File: src/rtl/uart_pkg.sv
// Shared types and constants for the UART transmit arbiter and its serializer.
package uart_pkg;

    typedef enum logic [1:0] {IDLE, START, DATA, STOP} ser_state_t;
    typedef enum logic       {ARB_IDLE, ARB_HOLD}      arb_state_t;

    localparam int UART_DATA_BITS = 8;

endpackage

File: src/rtl/uart_tx_serializer.sv
// 8N1 bit serializer, LSB first. The tx line is registered and idles high.
module uart_tx_serializer
    import uart_pkg::*;
#(
    parameter int CLKS_PER_BIT = 16
) (
    input  logic                      clk,
    input  logic                      rst,
    input  logic                      load,
    input  logic [UART_DATA_BITS-1:0] data,
    output logic                      ser_ready,
    output logic                      busy,
    output logic                      tx
);
    localparam int            BW        = (CLKS_PER_BIT > 1) ? $clog2(CLKS_PER_BIT) : 1;
    localparam logic [BW-1:0] BAUD_LAST = BW'(CLKS_PER_BIT - 1);

    ser_state_t                state_q, state_d;
    logic [BW-1:0]             baud_q, baud_d;
    logic [2:0]                bit_idx_q, bit_idx_d;
    logic [UART_DATA_BITS-1:0] shreg_q, shreg_d;
    logic                      tx_q, tx_d;
    logic                      bit_end;

    assign bit_end   = (baud_q == BAUD_LAST);
    // Accepting in the last STOP cycle lets the next start bit follow with no idle gap.
    assign ser_ready = (state_q == IDLE) || ((state_q == STOP) && bit_end);
    assign busy      = (state_q != IDLE);
    assign tx        = tx_q;

    always_comb begin
        state_d   = state_q;
        baud_d    = '0;
        bit_idx_d = bit_idx_q;
        shreg_d   = shreg_q;
        tx_d      = tx_q;
        if ((state_q != IDLE) && !bit_end) baud_d = baud_q + BW'(1);
        unique case (state_q)
            IDLE: begin
                if (load) begin
                    state_d = START;
                    shreg_d = data;
                    tx_d    = 1'b0;
                end
            end
            START: begin
                if (bit_end) begin
                    state_d   = DATA;
                    bit_idx_d = '0;
                    tx_d      = shreg_q[0];
                end
            end
            DATA: begin
                if (bit_end) begin
                    shreg_d   = shreg_q >> 1;
                    bit_idx_d = bit_idx_q + 3'd1;
                    if (bit_idx_q == 3'd7) begin
                        state_d = STOP;
                        tx_d    = 1'b1;
                    end else begin
                        tx_d = shreg_q[1];
                    end
                end
            end
            STOP: begin
                if (bit_end) begin
                    if (load) begin
                        state_d = START;
                        shreg_d = data;
                        tx_d    = 1'b0;
                    end else begin
                        state_d = IDLE;
                        tx_d    = 1'b1;
                    end
                end
            end
            default: state_d = IDLE;
        endcase
    end

    always_ff @(posedge clk) begin
        if (rst) begin
            state_q   <= IDLE;
            baud_q    <= '0;
            bit_idx_q <= '0;
            tx_q      <= 1'b1;
        end else begin
            state_q   <= state_d;
            baud_q    <= baud_d;
            bit_idx_q <= bit_idx_d;
            tx_q      <= tx_d;
        end
    end

    always_ff @(posedge clk) begin
        shreg_q <= shreg_d;
    end

endmodule

File: src/rtl/uart_tx_arbiter.sv
// Round-robin arbiter sharing one 8N1 UART tx line among NUM_REQ byte-stream requesters.
module uart_tx_arbiter
    import uart_pkg::*;
#(
    parameter int NUM_REQ      = 4,
    parameter int CLKS_PER_BIT = 16,
    parameter int MAX_BURST    = 8
) (
    input  logic                       clk,
    input  logic                       rst,
    input  logic [NUM_REQ-1:0]         req_valid,
    input  logic [NUM_REQ*8-1:0]       req_data,
    input  logic [NUM_REQ-1:0]         req_last,
    output logic [NUM_REQ-1:0]         req_ready,
    output logic                       tx,
    output logic                       busy,
    output logic                       grant_valid,
    output logic [$clog2(NUM_REQ)-1:0] grant_id
);
    localparam int            GW         = $clog2(NUM_REQ);
    localparam int            CW         = $clog2(MAX_BURST + 1);
    localparam logic [CW-1:0] BURST_LAST = CW'(MAX_BURST - 1);

    arb_state_t    arb_q, arb_d;
    logic [GW-1:0] grant_id_q, grant_id_d;
    logic [GW-1:0] rr_ptr_q, rr_ptr_d;
    logic [CW-1:0] burst_cnt_q, burst_cnt_d;
    logic [GW-1:0] scan_id;
    logic          scan_hit;
    logic          ser_ready;
    logic          sel_valid, sel_last, xfer, release_now;
    logic [7:0]    sel_data;

    assign sel_valid   = req_valid[grant_id_q];
    assign sel_last    = req_last[grant_id_q];
    assign sel_data    = req_data[int'(grant_id_q)*8 +: 8];
    assign grant_valid = (arb_q == ARB_HOLD);
    assign grant_id    = grant_id_q;
    assign req_ready   = (grant_valid && ser_ready) ? (NUM_REQ'(1) << grant_id_q) : '0;
    assign xfer        = grant_valid && ser_ready && sel_valid;
    // Release on end of burst, on the burst cap, or when the holder has nothing to send.
    assign release_now = (xfer && (sel_last || (burst_cnt_q == BURST_LAST)))
                       || (ser_ready && !sel_valid);

    // Lowest offset from rr_ptr wins, so scan downwards and let the last hit stick.
    always_comb begin
        scan_hit = 1'b0;
        scan_id  = '0;
        for (int k = NUM_REQ - 1; k >= 0; k--) begin
            if (req_valid[(int'(rr_ptr_q) + k) % NUM_REQ]) begin
                scan_hit = 1'b1;
                scan_id  = GW'((int'(rr_ptr_q) + k) % NUM_REQ);
            end
        end
    end

    always_comb begin
        arb_d       = arb_q;
        grant_id_d  = grant_id_q;
        rr_ptr_d    = rr_ptr_q;
        burst_cnt_d = burst_cnt_q;
        unique case (arb_q)
            ARB_IDLE: begin
                if (scan_hit) begin
                    arb_d       = ARB_HOLD;
                    grant_id_d  = scan_id;
                    burst_cnt_d = '0;
                end
            end
            ARB_HOLD: begin
                if (xfer) burst_cnt_d = burst_cnt_q + CW'(1);
                if (release_now) begin
                    arb_d    = ARB_IDLE;
                    rr_ptr_d = GW'((int'(grant_id_q) + 1) % NUM_REQ);
                end
            end
            default: arb_d = ARB_IDLE;
        endcase
    end

    always_ff @(posedge clk) begin
        if (rst) begin
            arb_q       <= ARB_IDLE;
            grant_id_q  <= '0;
            rr_ptr_q    <= '0;
            burst_cnt_q <= '0;
        end else begin
            arb_q       <= arb_d;
            grant_id_q  <= grant_id_d;
            rr_ptr_q    <= rr_ptr_d;
            burst_cnt_q <= burst_cnt_d;
        end
    end

    uart_tx_serializer #(
        .CLKS_PER_BIT(CLKS_PER_BIT)
    ) u_ser (
        .clk      (clk),
        .rst      (rst),
        .load     (xfer),
        .data     (sel_data),
        .ser_ready(ser_ready),
        .busy     (busy),
        .tx       (tx)
    );

endmodule

File: config.mk
export PLATFORM = asap7
export DESIGN_NAME = uart_tx_arbiter
export DESIGN_NICKNAME = d
export VERILOG_FILES = /design/src/rtl/uart_pkg.sv /design/src/rtl/uart_tx_serializer.sv /design/src/rtl/uart_tx_arbiter.sv
export SDC_FILE = /design/constraint.sdc
export NUM_CORES = 1
export LEC_CHECK = 0
export BUFFER_PORTS_ARGS = -buffer_cell BUFx2_ASAP7_75t_R
export CORE_MARGIN = 1
export CORE_UTILIZATION = 59
export CORNER = BC
export CTS_CLUSTER_DIAMETER = 10
export DETAILED_ROUTE_END_ITERATION = 12
export GPL_TIMING_DRIVEN = 0
export PLACE_DENSITY = 0.9
export SLEW_MARGIN = 20
export SYNTH_ARGS = -nofsm -noshare
export SYNTH_HDL_FRONTEND = slang
export SYNTH_SLANG_ARGS = --single-unit
File: constraint.sdc
# times in ps, capacitances in fF
create_clock -name clk -period 365 [get_ports clk]
set_input_delay 18.25 -clock clk [delete_from_list [all_inputs] [get_ports clk]]
set_output_delay 18.25 -clock clk [all_outputs]
set_load 10 [all_outputs]
==> impl_metrics.ini, run 1 <==
[logic_synthesis]
yosysTopAreaCellShare = 0.274
async_reset_ff_frac = 0
yosysWarnings = 1
synth_common_cells = AND2x2 (33), INVx1 (29), AO21x1 (28), DFFHQNx1 (27), NAND2x1 (12)
ys_seq_area_frac = 0.274
yosysTopAreaCell = DFFHQNx1
ys_ff_latch = 27
ys.flop_type = DFFHQNx1
synthCells = 240
syn_area_um2 = 28.7
ys_types = 38
post-synth-top-count-cell = AND2x2
synth_area_per_cell_um2 = 0.120
synth.area.top_cells = DFFHQNx1 (27%), AND2x2 (10%), AO21x1 (8.5%)
syn-num-nets = 282

[timing]
tns_ps = 0
worst_slew_pin_slew_ps = 40.4
finalWorstSetupSlack_ps = 116
hold_violations = 0
fmaxAchievable_mhz = 4010
finalMaxSlewViolations = 0
max_slew_margin = 0.874
clock_skew_ps = 3.53
setup_violations = 0
period_share = 0.683
min_period_ps = 249
rsz0062_at_grt = no

[floorplan]
dieArea_um2 = 80.6
die_w_um = 8.98
start_util = 0.616
core_um2 = 46.7
die_height_um = 8.98
io_pins = 51
rows = 25

[route]
vias_per_cell = 6.52
drt_iter0_markers = 41
dr.pass1.iters = 4
drcViolationCount = 0
ant_nets = 0
finalWirelength_um = 554
via_count = 2244
wl_per_cell_um = 1.61

[layout]
drive_above_1_share = 0.466
syn_to_final_growth_pct = 18.8
antenna_cells = 0
design_area_um2 = 34.1
layout.nets = 337
utilization = 0.732

[placed_design]
place_ws_ps = 163
placed_area_um2 = 33.8
gp_congestion = 0.526
port_buffers = 49
dp_hpwl_um = 456

[critical_path]
critPathMaxStageDelay_ps = 53
path_delay_family = simple AND/OR/NAND/NOR gates
cp_max_fo = 10
crit_chain = OR4x1 > BUFx6f > NAND2x1 > AND3x4 > AND3x1 > BUFx2
startpoint_type = flip-flop
cp-end-kind = primary output
critical_path_arrival_ps = 231
cp.buffers_inverters = 2
crit_required_ps = 347
cp_slowest_cell = DFFHQNx1
critPathKind = flip-flop to primary output

[global_routing]
grt.overflow.total = 0
first_global_vias = 2297
grt_usage = 0.0926
grt_pass1_wl_um = 971
grt_max_degree = 15

[clock_network]
clock_latency_ps = 37
clkSlewWorstSetupHoldPaths_ps = 33
postCtsSetupBuffers = 0
cts_tree = built
cts_buffer_depth = 2
htreeDepth = 1
cts_made_buffers = 3
clock_sinks = 27
ctsResizeCount = 0
root_buffer = BUFx2

[flow_run]
cap_violations = 0

[outcome]
status = finished, final reports clean

[min_path]
hp-class = input pin to flip-flop

[power_and_ir_drop]
p_total_uw = 409
vdd_drop_max_v = 0.00272
p_leak_uw = 0.0209
p_per_area_mw_per_mm2 = 12000
-- where the power goes --
group / internal, uW / leakage (uW) / switching, uW / total [uW]
Combinational: 97.9 / 0.0165 / 98.6 / 196
Sequential: 152 / 0.00432 / 11.9 / 164
Clock: 14.8 / 0.000174 / 33.0 / 47.8
-- routing by layer --
| layer | vias up | GRT usage | wire, um |
|---|---|---|---|
| M7 | - | 0 | 0 |
| M6 | 0 | 0 | 0 |
| M5 | 0 | 0.0291 | 27 |
| M4 | 24 | 0.0425 | 61 |
| M3 | 123 | 0.185 | 266 |
| M2 | 1147 | 0.194 | 198 |
| M1 | 950 | - | - |
-- cells by family (layout without fill, tap and decap cells) --
logic type      Yosys count  after routing  synth area share
compound gates           73             73             0.312
simple gates             89             89             0.291
flops                    27             27             0.274
buf+inv                  47            101             0.101
xor+xnor                  4              4            0.0223
-- registers in the layout, indices dropped and copies added (netlist names) --
register and cells:
burst_cnt_q 4, grant_id 2, grant_valid 1, rr_ptr_q 2
u_ser.baud_q 4, u_ser.bit_idx_q 3, u_ser.shreg_q 8, u_ser.state_q 2
u_ser.tx 1
-- layout make-up --
type                       instances  area [um^2]
tap                               50         1.46
buffer                            17         1.57
timing repair buffer              50         3.65
clock buffer                       4        0.292
inverter                          30         1.33
fill                             267         12.5
multi-input combinational        166         18.0
sequential                        27         7.87
-- worst paths after layout --
path | slack [ps] | startpoint | cells after the start | to
max reg2reg | 166 | u_ser.baud_q[0]$_SDFF_PP0_ | 7 | u_ser.state_q[0]$_SDFFE_PP0P_
min | 7 | rst | 3 | burst_cnt_q[0]$_SDFFE_PP0P_
max | 116 | u_ser.baud_q[0]$_SDFF_PP0_ | 6 | req_ready[2]
min reg2reg | 47 | u_ser.shreg_q[7]$_SDFFCE_PP0P_ | 2 | u_ser.shreg_q[7]$_SDFFCE_PP0P_
-- worst reg2reg max path, stage delays in order, from the launching register on --
cell	delay, ps
DFFHQNx1	53
OR4x1	33
BUFx6f	18
AO211x2	22
NOR3x1	21
BUFx6f	22
NOR2x1	12
AOI21x1	10
-- timing repair --
item	in CTS	in global routing
hold endpoints to repair	4	0
hold buffers	1	0
setup endpoints to repair	0	0
-- metrics by stage --
step | hold slack (ps) | instances
floorplan | 34.2 | 240
global placement | 37.4 | 339
detailed placement | 38.1 | 339
CTS | 6.80 | 344
global route | 6.42 | 344
finish | 7.35 | 344
-- cell usage in the layout (no fill, tap or decap), drive strengths merged --
master  count
BUF        71
AND2       34
INV        30
AO21       28
DFFHQN     27
NAND2      12
NOR2       10
OA211       9
AND3        9
OR3         9
OR4         7
AO222       7
AOI21       6
AO221       5
AND4        5
OAI21       4
AOI211      3
OA21        3
XNOR2       2
XOR2        2
AO211       2
AOI221      2
NOR3        1
NAND3       1
AOI22       1
OR2         1
OA31        1
AO22        1
OAI22       1
Note: power is estimated with default switching activity, not from simulation.
==> run 2: changes to the inputs <==
--- a/config.mk
+++ b/config.mk
@@ -5,14 +5,15 @@
 export SDC_FILE = /design/constraint.sdc
 export NUM_CORES = 1
 export LEC_CHECK = 0
+export ABC_AREA = 1
 export BUFFER_PORTS_ARGS = -buffer_cell BUFx2_ASAP7_75t_R
 export CORE_MARGIN = 1
-export CORE_UTILIZATION = 59
+export CORE_UTILIZATION = 56
 export CORNER = BC
 export CTS_CLUSTER_DIAMETER = 10
 export DETAILED_ROUTE_END_ITERATION = 12
 export GPL_TIMING_DRIVEN = 0
-export PLACE_DENSITY = 0.9
+export PLACE_DENSITY = 0.85
 export SLEW_MARGIN = 20
 export SYNTH_ARGS = -nofsm -noshare
 export SYNTH_HDL_FRONTEND = slang
==> constraint.sdc (replaced) <==
# times in ps, capacitances in fF
create_clock -name clk -period 246 [get_ports clk]
set_input_delay 12.3 -clock clk [delete_from_list [all_inputs] [get_ports clk]]
set_output_delay 12.3 -clock clk [all_outputs]
set_load 10 [all_outputs]
==> run 2 against run 1 <==
Core utilization fell by 4.8 points. Wire length rose by 6.9%. Synthesized cell count rose by 13%. Critical path type unchanged. Critical endpoint is now req_ready[1]. Largest power group unchanged.
==> impl_metrics.ini, run 2 <==
[outcome]
status = finished, final reports clean

[clock_network]
postCtsSetupBuffers = 0
root_buffer = BUFx2
cts_made_buffers = 3
cts_tree = built
clock_latency_ps = 38
clkSlewWorstSetupHoldPaths_ps = 34
clock_sinks = 27
htreeDepth = 1
cts_buffer_depth = 2

[route]
vias_per_cell = 6.30
finalWirelength_um = 592
ant_nets = 0
drt_iter0_markers = 26
wl_per_cell_um = 1.57
dr.pass1.iters = 2
drcViolationCount = 0
via_count = 2382

[timing]
finalMaxSlewViolations = 0
tns_ps = 0
setup_violations = 0
min_period_ps = 224
rsz0062_at_grt = no
fmaxAchievable_mhz = 4460
max_slew_margin = 0.837
clock_skew_ps = 3.74
period_share = 0.911
worst_slew_pin_slew_ps = 52.1
hold_violations = 0

[floorplan]
core_um2 = 54.3
io_pins = 51
die_height_um = 9.49
dieArea_um2 = 90.1
start_util = 0.579
die_w_um = 9.49
rows = 27

[power_and_ir_drop]
vdd_drop_max_v = 0.00623
p_leak_uw = 0.0244
p_per_area_mw_per_mm2 = 30600
p_total_uw = 1130

[layout]
largest_registers = u_ser.shreg_q x8, burst_cnt_q x4, u_ser.baud_q x4
syn_to_final_growth_pct = 18.0
design_area_um2 = 37.1
regMostFlops = u_ser.shreg_q
largest_reg_flops = 8
final_cell_mix = BUFx2 (56), NAND2x1 (38), INVx1 (35)
antenna_cells = 0
drive_above_1_share = 0.355
utilization = 0.683
layout.nets = 367
layout_commonest_cell = BUFx2

[logic_synthesis]
syn-num-nets = 312
syn_area_um2 = 31.4
synth_area_per_cell_um2 = 0.116
async_reset_ff_frac = 0
ys_seq_area_frac = 0.250
synth.area.top_cells = DFFHQNx1 (25%), NAND2x1 (11%), OAI21x1 (7.0%)
ys_types = 33
yosysTopAreaCell = DFFHQNx1
yosysTopAreaCellShare = 0.250
post-synth-top-count-cell = NAND2x1
ys_ff_latch = 27
synth_common_cells = NAND2x1 (38), INVx1 (35), DFFHQNx1 (27), OAI21x1 (19), NOR2x1 (17)
yosysWarnings = 1
ys.flop_type = DFFHQNx1
synthCells = 270

[critical_path]
cp_slowest_cell = DFFHQNx1
critical_path_arrival_ps = 212
crit_required_ps = 234
critPathKind = flip-flop to primary output
rr_worst_depth = 8
cp.buffers_inverters = 2
cp-end-kind = primary output
r2r_start = u_ser.baud_q[0]$_SDFF_PP0_
startpoint_type = flip-flop
cp_max_fo = 5
reg2reg_slack_ps = 44
crit_chain = NOR2x2 > AOI21x1 > INVx1 > AND3x1 > BUFx2
path_delay_family = buffers and inverters
critPathMaxStageDelay_ps = 53
r2r_end = u_ser.shreg_q[4]$_DFFE_PP_

[placed_design]
port_buffers = 49
gp_congestion = 0.571
placed_area_um2 = 36.6
dp_hpwl_um = 483

[min_path]
hp-class = input pin to flip-flop
hold_depth = 3
min_from = rst
holdPathEnd = u_ser.state_q[0]$_SDFFE_PP0P_

[global_routing]
grt_usage = 0.0836
grt_pass1_wl_um = 976
first_global_vias = 2249
grt_max_degree = 16
grt.overflow.total = 0

[flow_run]
cap_violations = 0
[run 2: changes by cell type after synthesis, sizes merged, moves of 8 or more]
cell / change
NOR2: +10
AO22: +11
NAND2: +35
OAI21: +15
INV: +10
OA211: -8
BUF: -8
AO21: -13
AND2: -21
OR3: -9
[run 2: how the worst max path moves through the flow]
stage	start	slack, ps	depth (start not counted)	to
floorplan	u_ser.baud_q[0]$_SDFF_PP0_	56	6	rr_ptr_q[1]$_SDFFE_PP0P_
detailed placement	u_ser.baud_q[0]$_SDFF_PP0_	45	8	u_ser.shreg_q[4]$_DFFE_PP_
finish	u_ser.baud_q[0]$_SDFF_PP0_	22	5	req_ready[1]
global placement	u_ser.baud_q[0]$_SDFF_PP0_	47	8	u_ser.shreg_q[5]$_DFFE_PP_
global route	u_ser.baud_q[0]$_SDFF_PP0_	12	5	req_ready[1]
CTS	u_ser.baud_q[0]$_SDFF_PP0_	20	5	req_ready[1]
[run 2: logic make-up after synthesis]
logic type	synth area share
flops	0.250
xor+xnor	0.0213
compound gates	0.302
simple gates	0.331
buf+inv	0.0955
[run 2: power by group]
part | internal, uW | switching [uW]
Combinational | 295 | 460
Sequential | 255 | 28.5
Clock | 44.6 | 51.0
[run 2: final cells by class]
class,count,area [um^2]
fillers,320,17.2
inverters,40,1.85
flip-flops and latches,27,7.87
well taps,54,1.57
multi-input cells,194,20.6
clock buffers,4,0.452
plain buffers,9,1.15
repair buffers,50,3.65
[run 2: metrics by stage]
step | hold WS, ps | setup slack, ps | std cells
detailed placement | 34.2 | 45.1 | 373
finish | 1.52 | 21.9 | 378
floorplan | 29.7 | 56.4 | 270
global route | 1.46 | 12.5 | 378
global placement | 34.3 | 46.6 | 373
CTS | 1.91 | 20.1 | 378
[run 2: tightest hold or removal path, delay by kind of cell]
family                 cells  cell delay (ps)
AOI/OAI and AO/OA          1                8
buffers and inverters      2               32
[run 2: what timing repair did]
action	in CTS	in global routing
hold endpoints to repair	5	0
hold buffers	1	0
resized for setup	0	0
[run 2: layer usage]
metal,global-route usage,wire length (um)
M3,0.155,261
M4,0.0243,64
M6,0,0
M2,0.201,243
M7,0,0
M5,0.0254,23
==> run 3: changes to the inputs <==
--- a/config.mk
+++ b/config.mk
@@ -8,13 +8,15 @@
 export ABC_AREA = 1
 export BUFFER_PORTS_ARGS = -buffer_cell BUFx2_ASAP7_75t_R
 export CORE_MARGIN = 1
-export CORE_UTILIZATION = 56
+export CORE_UTILIZATION = 57
 export CORNER = BC
 export CTS_CLUSTER_DIAMETER = 10
 export DETAILED_ROUTE_END_ITERATION = 12
 export GPL_TIMING_DRIVEN = 0
-export PLACE_DENSITY = 0.85
+export PLACE_DENSITY = 0.86
 export SLEW_MARGIN = 20
 export SYNTH_ARGS = -nofsm -noshare
 export SYNTH_HDL_FRONTEND = slang
+export SYNTH_HIERARCHICAL = 1
+export SYNTH_MINIMUM_KEEP_SIZE = 0
 export SYNTH_SLANG_ARGS = --single-unit
==> run 3 against run 2 <==
Die area grew 7.1%. Fmax shrank 7.4%. Clock-buffer cell count is the same. Critical endpoint is now u_ser/shreg_q[5]$_DFFE_PP_. Highest routed layer unchanged.
==> impl_metrics.ini, run 3 <==
[power_and_ir_drop]
seq_power_share = 0.222
p_clk_frac = 0.066
sw_frac_of_total = 0.498
p_per_area_mw_per_mm2 = 26500
vdd_drop_max_v = 0.00606
p_leak_uw = 0.0277
internal_power_uw = 564
p_switching_uw = 559
p_comb_frac = 0.712

[logic_synthesis]
synth.area.top_cells = DFFHQNx1 (23%), NAND2x1 (11%), NOR2x1 (7.5%)
post-synth-top-count-cell = NAND2x1
syn_area_um2 = 34.9
syn-num-nets = 335
ys.flop_type = DFFHQNx1
yosysTopAreaCell = DFFHQNx1
synth_common_cells = NAND2x1 (42), NOR2x1 (30), INVx1 (28), DFFHQNx1 (27), AOI21x1 (21)
ys_seq_area_frac = 0.225
ys_ff_latch = 27
ys_types = 36
yosysWarnings = 33
synthCells = 293
yosysTopAreaCellShare = 0.225
async_reset_ff_frac = 0
synth_area_per_cell_um2 = 0.119

[critical_path]
path_delay_family = simple AND/OR/NAND/NOR gates
cp_slowest_cell = DFFHQNx1
critPathMaxStageDelay_ps = 50
cp.buffers_inverters = 2
reg2reg_slack_ps = 4
startpoint_type = flip-flop
crit_chain = NOR2x2 > NAND3x2 > AOI21x1 > AND2x4 > AND2x4 > INVx4 > NOR2x2 > AO21x2 > BUFx6f > AO21x1 > NAND2x2
crit_required_ps = 276
cp-end-kind = flip-flop
cp_max_fo = 7
critPathKind = flip-flop to flip-flop
critical_path_arrival_ps = 272

[clock_network]
cts_made_buffers = 3
clock_latency_ps = 40
clkSlewWorstSetupHoldPaths_ps = 37
cts_buffer_depth = 2
root_buffer = BUFx2
clock_sinks = 27
cts_tree = built
htreeDepth = 1

[floorplan]
core_um2 = 58.8
die_height_um = 9.83
dieArea_um2 = 96.6
rows = 28
io_pins = 51
start_util = 0.594
die_w_um = 9.83

[outcome]
status = finished, final reports clean

[route]
ant_nets = 0
drt_iter0_markers = 46
finalWirelength_um = 670
via_count = 2653
drcViolationCount = 0
dr.pass1.iters = 3
vias_per_cell = 6.30
wl_per_cell_um = 1.59

[layout]
layout_commonest_cell = BUFx2
stdcell_count = 421
largest_reg_flops = 8
largest_registers = u_ser/shreg_q x8, burst_cnt_q x4, u_ser/baud_q x4
regMostFlops = u_ser/shreg_q
design_area_um2 = 42.4
layout.nets = 408
utilization = 0.721
final_cell_mix = BUFx2 (62), NAND2x1 (42), NOR2x1 (29)
antenna_cells = 0
drive_above_1_share = 0.392
syn_to_final_growth_pct = 21.5

[timing]
setup_violations = 0
finalMaxSlewViolations = 0
fmaxAchievable_mhz = 4130
hold_slack_ps = 11.0
period_share = 0.983
hold_violations = 0
worst_slew_pin_slew_ps = 78.7
tns_ps = 0
clock_skew_ps = 5.16
min_period_ps = 242
max_slew_margin = 0.754

[placed_design]
dp_hpwl_um = 510
placed_area_um2 = 40.5
gp_congestion = 0.531
port_buffers = 50
placed_cells = 399

[global_routing]
grt_pass1_wl_mm = 1.08
grt_usage = 0.0851
first_global_vias = 2586
grt.overflow.total = 0
grt_max_degree = 15

[flow_run]
cap_violations = 0

[min_path]
hp-class = input pin to flip-flop
-- run 3: cell types whose count changed after synthesis, moves of 7 or more --
cell	change
AO221x1	+8
AOI21x1	+8
NOR2x1	+13
INVx1	-7
AND3x1	-15
NAND3x1	+11
-- run 3: logic make-up (layout without fill, tap and decap cells) --
family | Yosys count | in the layout | synth area share
simple gates | 128 | 128 | 0.383
compound gates | 84 | 84 | 0.277
xor+xnor | 2 | 2 | 0.00919
flops | 27 | 27 | 0.225
buf+inv | 52 | 124 | 0.105
-- run 3: worst paths after layout --
kind / startpoint / to / cells past startpoint
worst min register to register: u_ser/tx$_SDFFE_PP1P_ / u_ser/tx$_SDFFE_PP1P_ / 3
worst min-delay path: rst / u_ser/tx$_SDFFE_PP1P_ / 5
worst max-delay path: u_ser/baud_q[0]$_SDFF_PP0_ / u_ser/shreg_q[5]$_DFFE_PP_ / 11
worst max register to register: u_ser/baud_q[0]$_SDFF_PP0_ / u_ser/shreg_q[5]$_DFFE_PP_ / 11
-- run 3: metrics by stage --
step	setup slack, ps	power, uW
2_1_floorplan	-27.3	927
3_3_place_gp	-45.9	1010
3_5_place_dp	-47.8	1010
4_1_cts	0.173	1100
5_1_grt	-1.28	1160
6_report	4.12	1120
-- run 3: final cells by class --
cell class              count  area (um^2)
fillers                   330         16.4
repair buffers             69         5.35
clock buffers               4        0.292
inverters                  38         2.04
multi-input cells         214         23.6
plain buffers              13         1.65
well taps                  56         1.63
flip-flops and latches     27         7.87
-- run 3: layer usage --
metal  track usage  routed length, um
M2           0.182                253
M3           0.171                331
M4          0.0262                 53
M5          0.0338                 33
M6               0                  0
M7               0                  0
-- run 3: tightest hold or removal path, delay by kind of cell --
| kind | cells | cell delay (ps) |
|---|---|---|
| and+or+nand+nor | 1 | 6 |
| AOI/OAI and AO/OA | 1 | 7 |
| buffers and inverters | 3 | 39 |
-- run 3: power by group through the flow --
stage,logic (uW),registers [uW],clock network (uW)
detailed placement,756,256,0
global placement,750,256,0
global route,830,251,78.3
finish,800,249,73.9
floorplan,673,254,0
CTS,781,249,74.7
-- run 3: repair_timing --
action                     in CTS  in global routing
gates resized for setup         1                  6
hold endpoints to repair        4                  0
pin swaps                       3                  5
hold buffers                    3                  0
setup endpoints to repair      14                 13
gates cloned                    0                  2
setup buffers                   8                  6
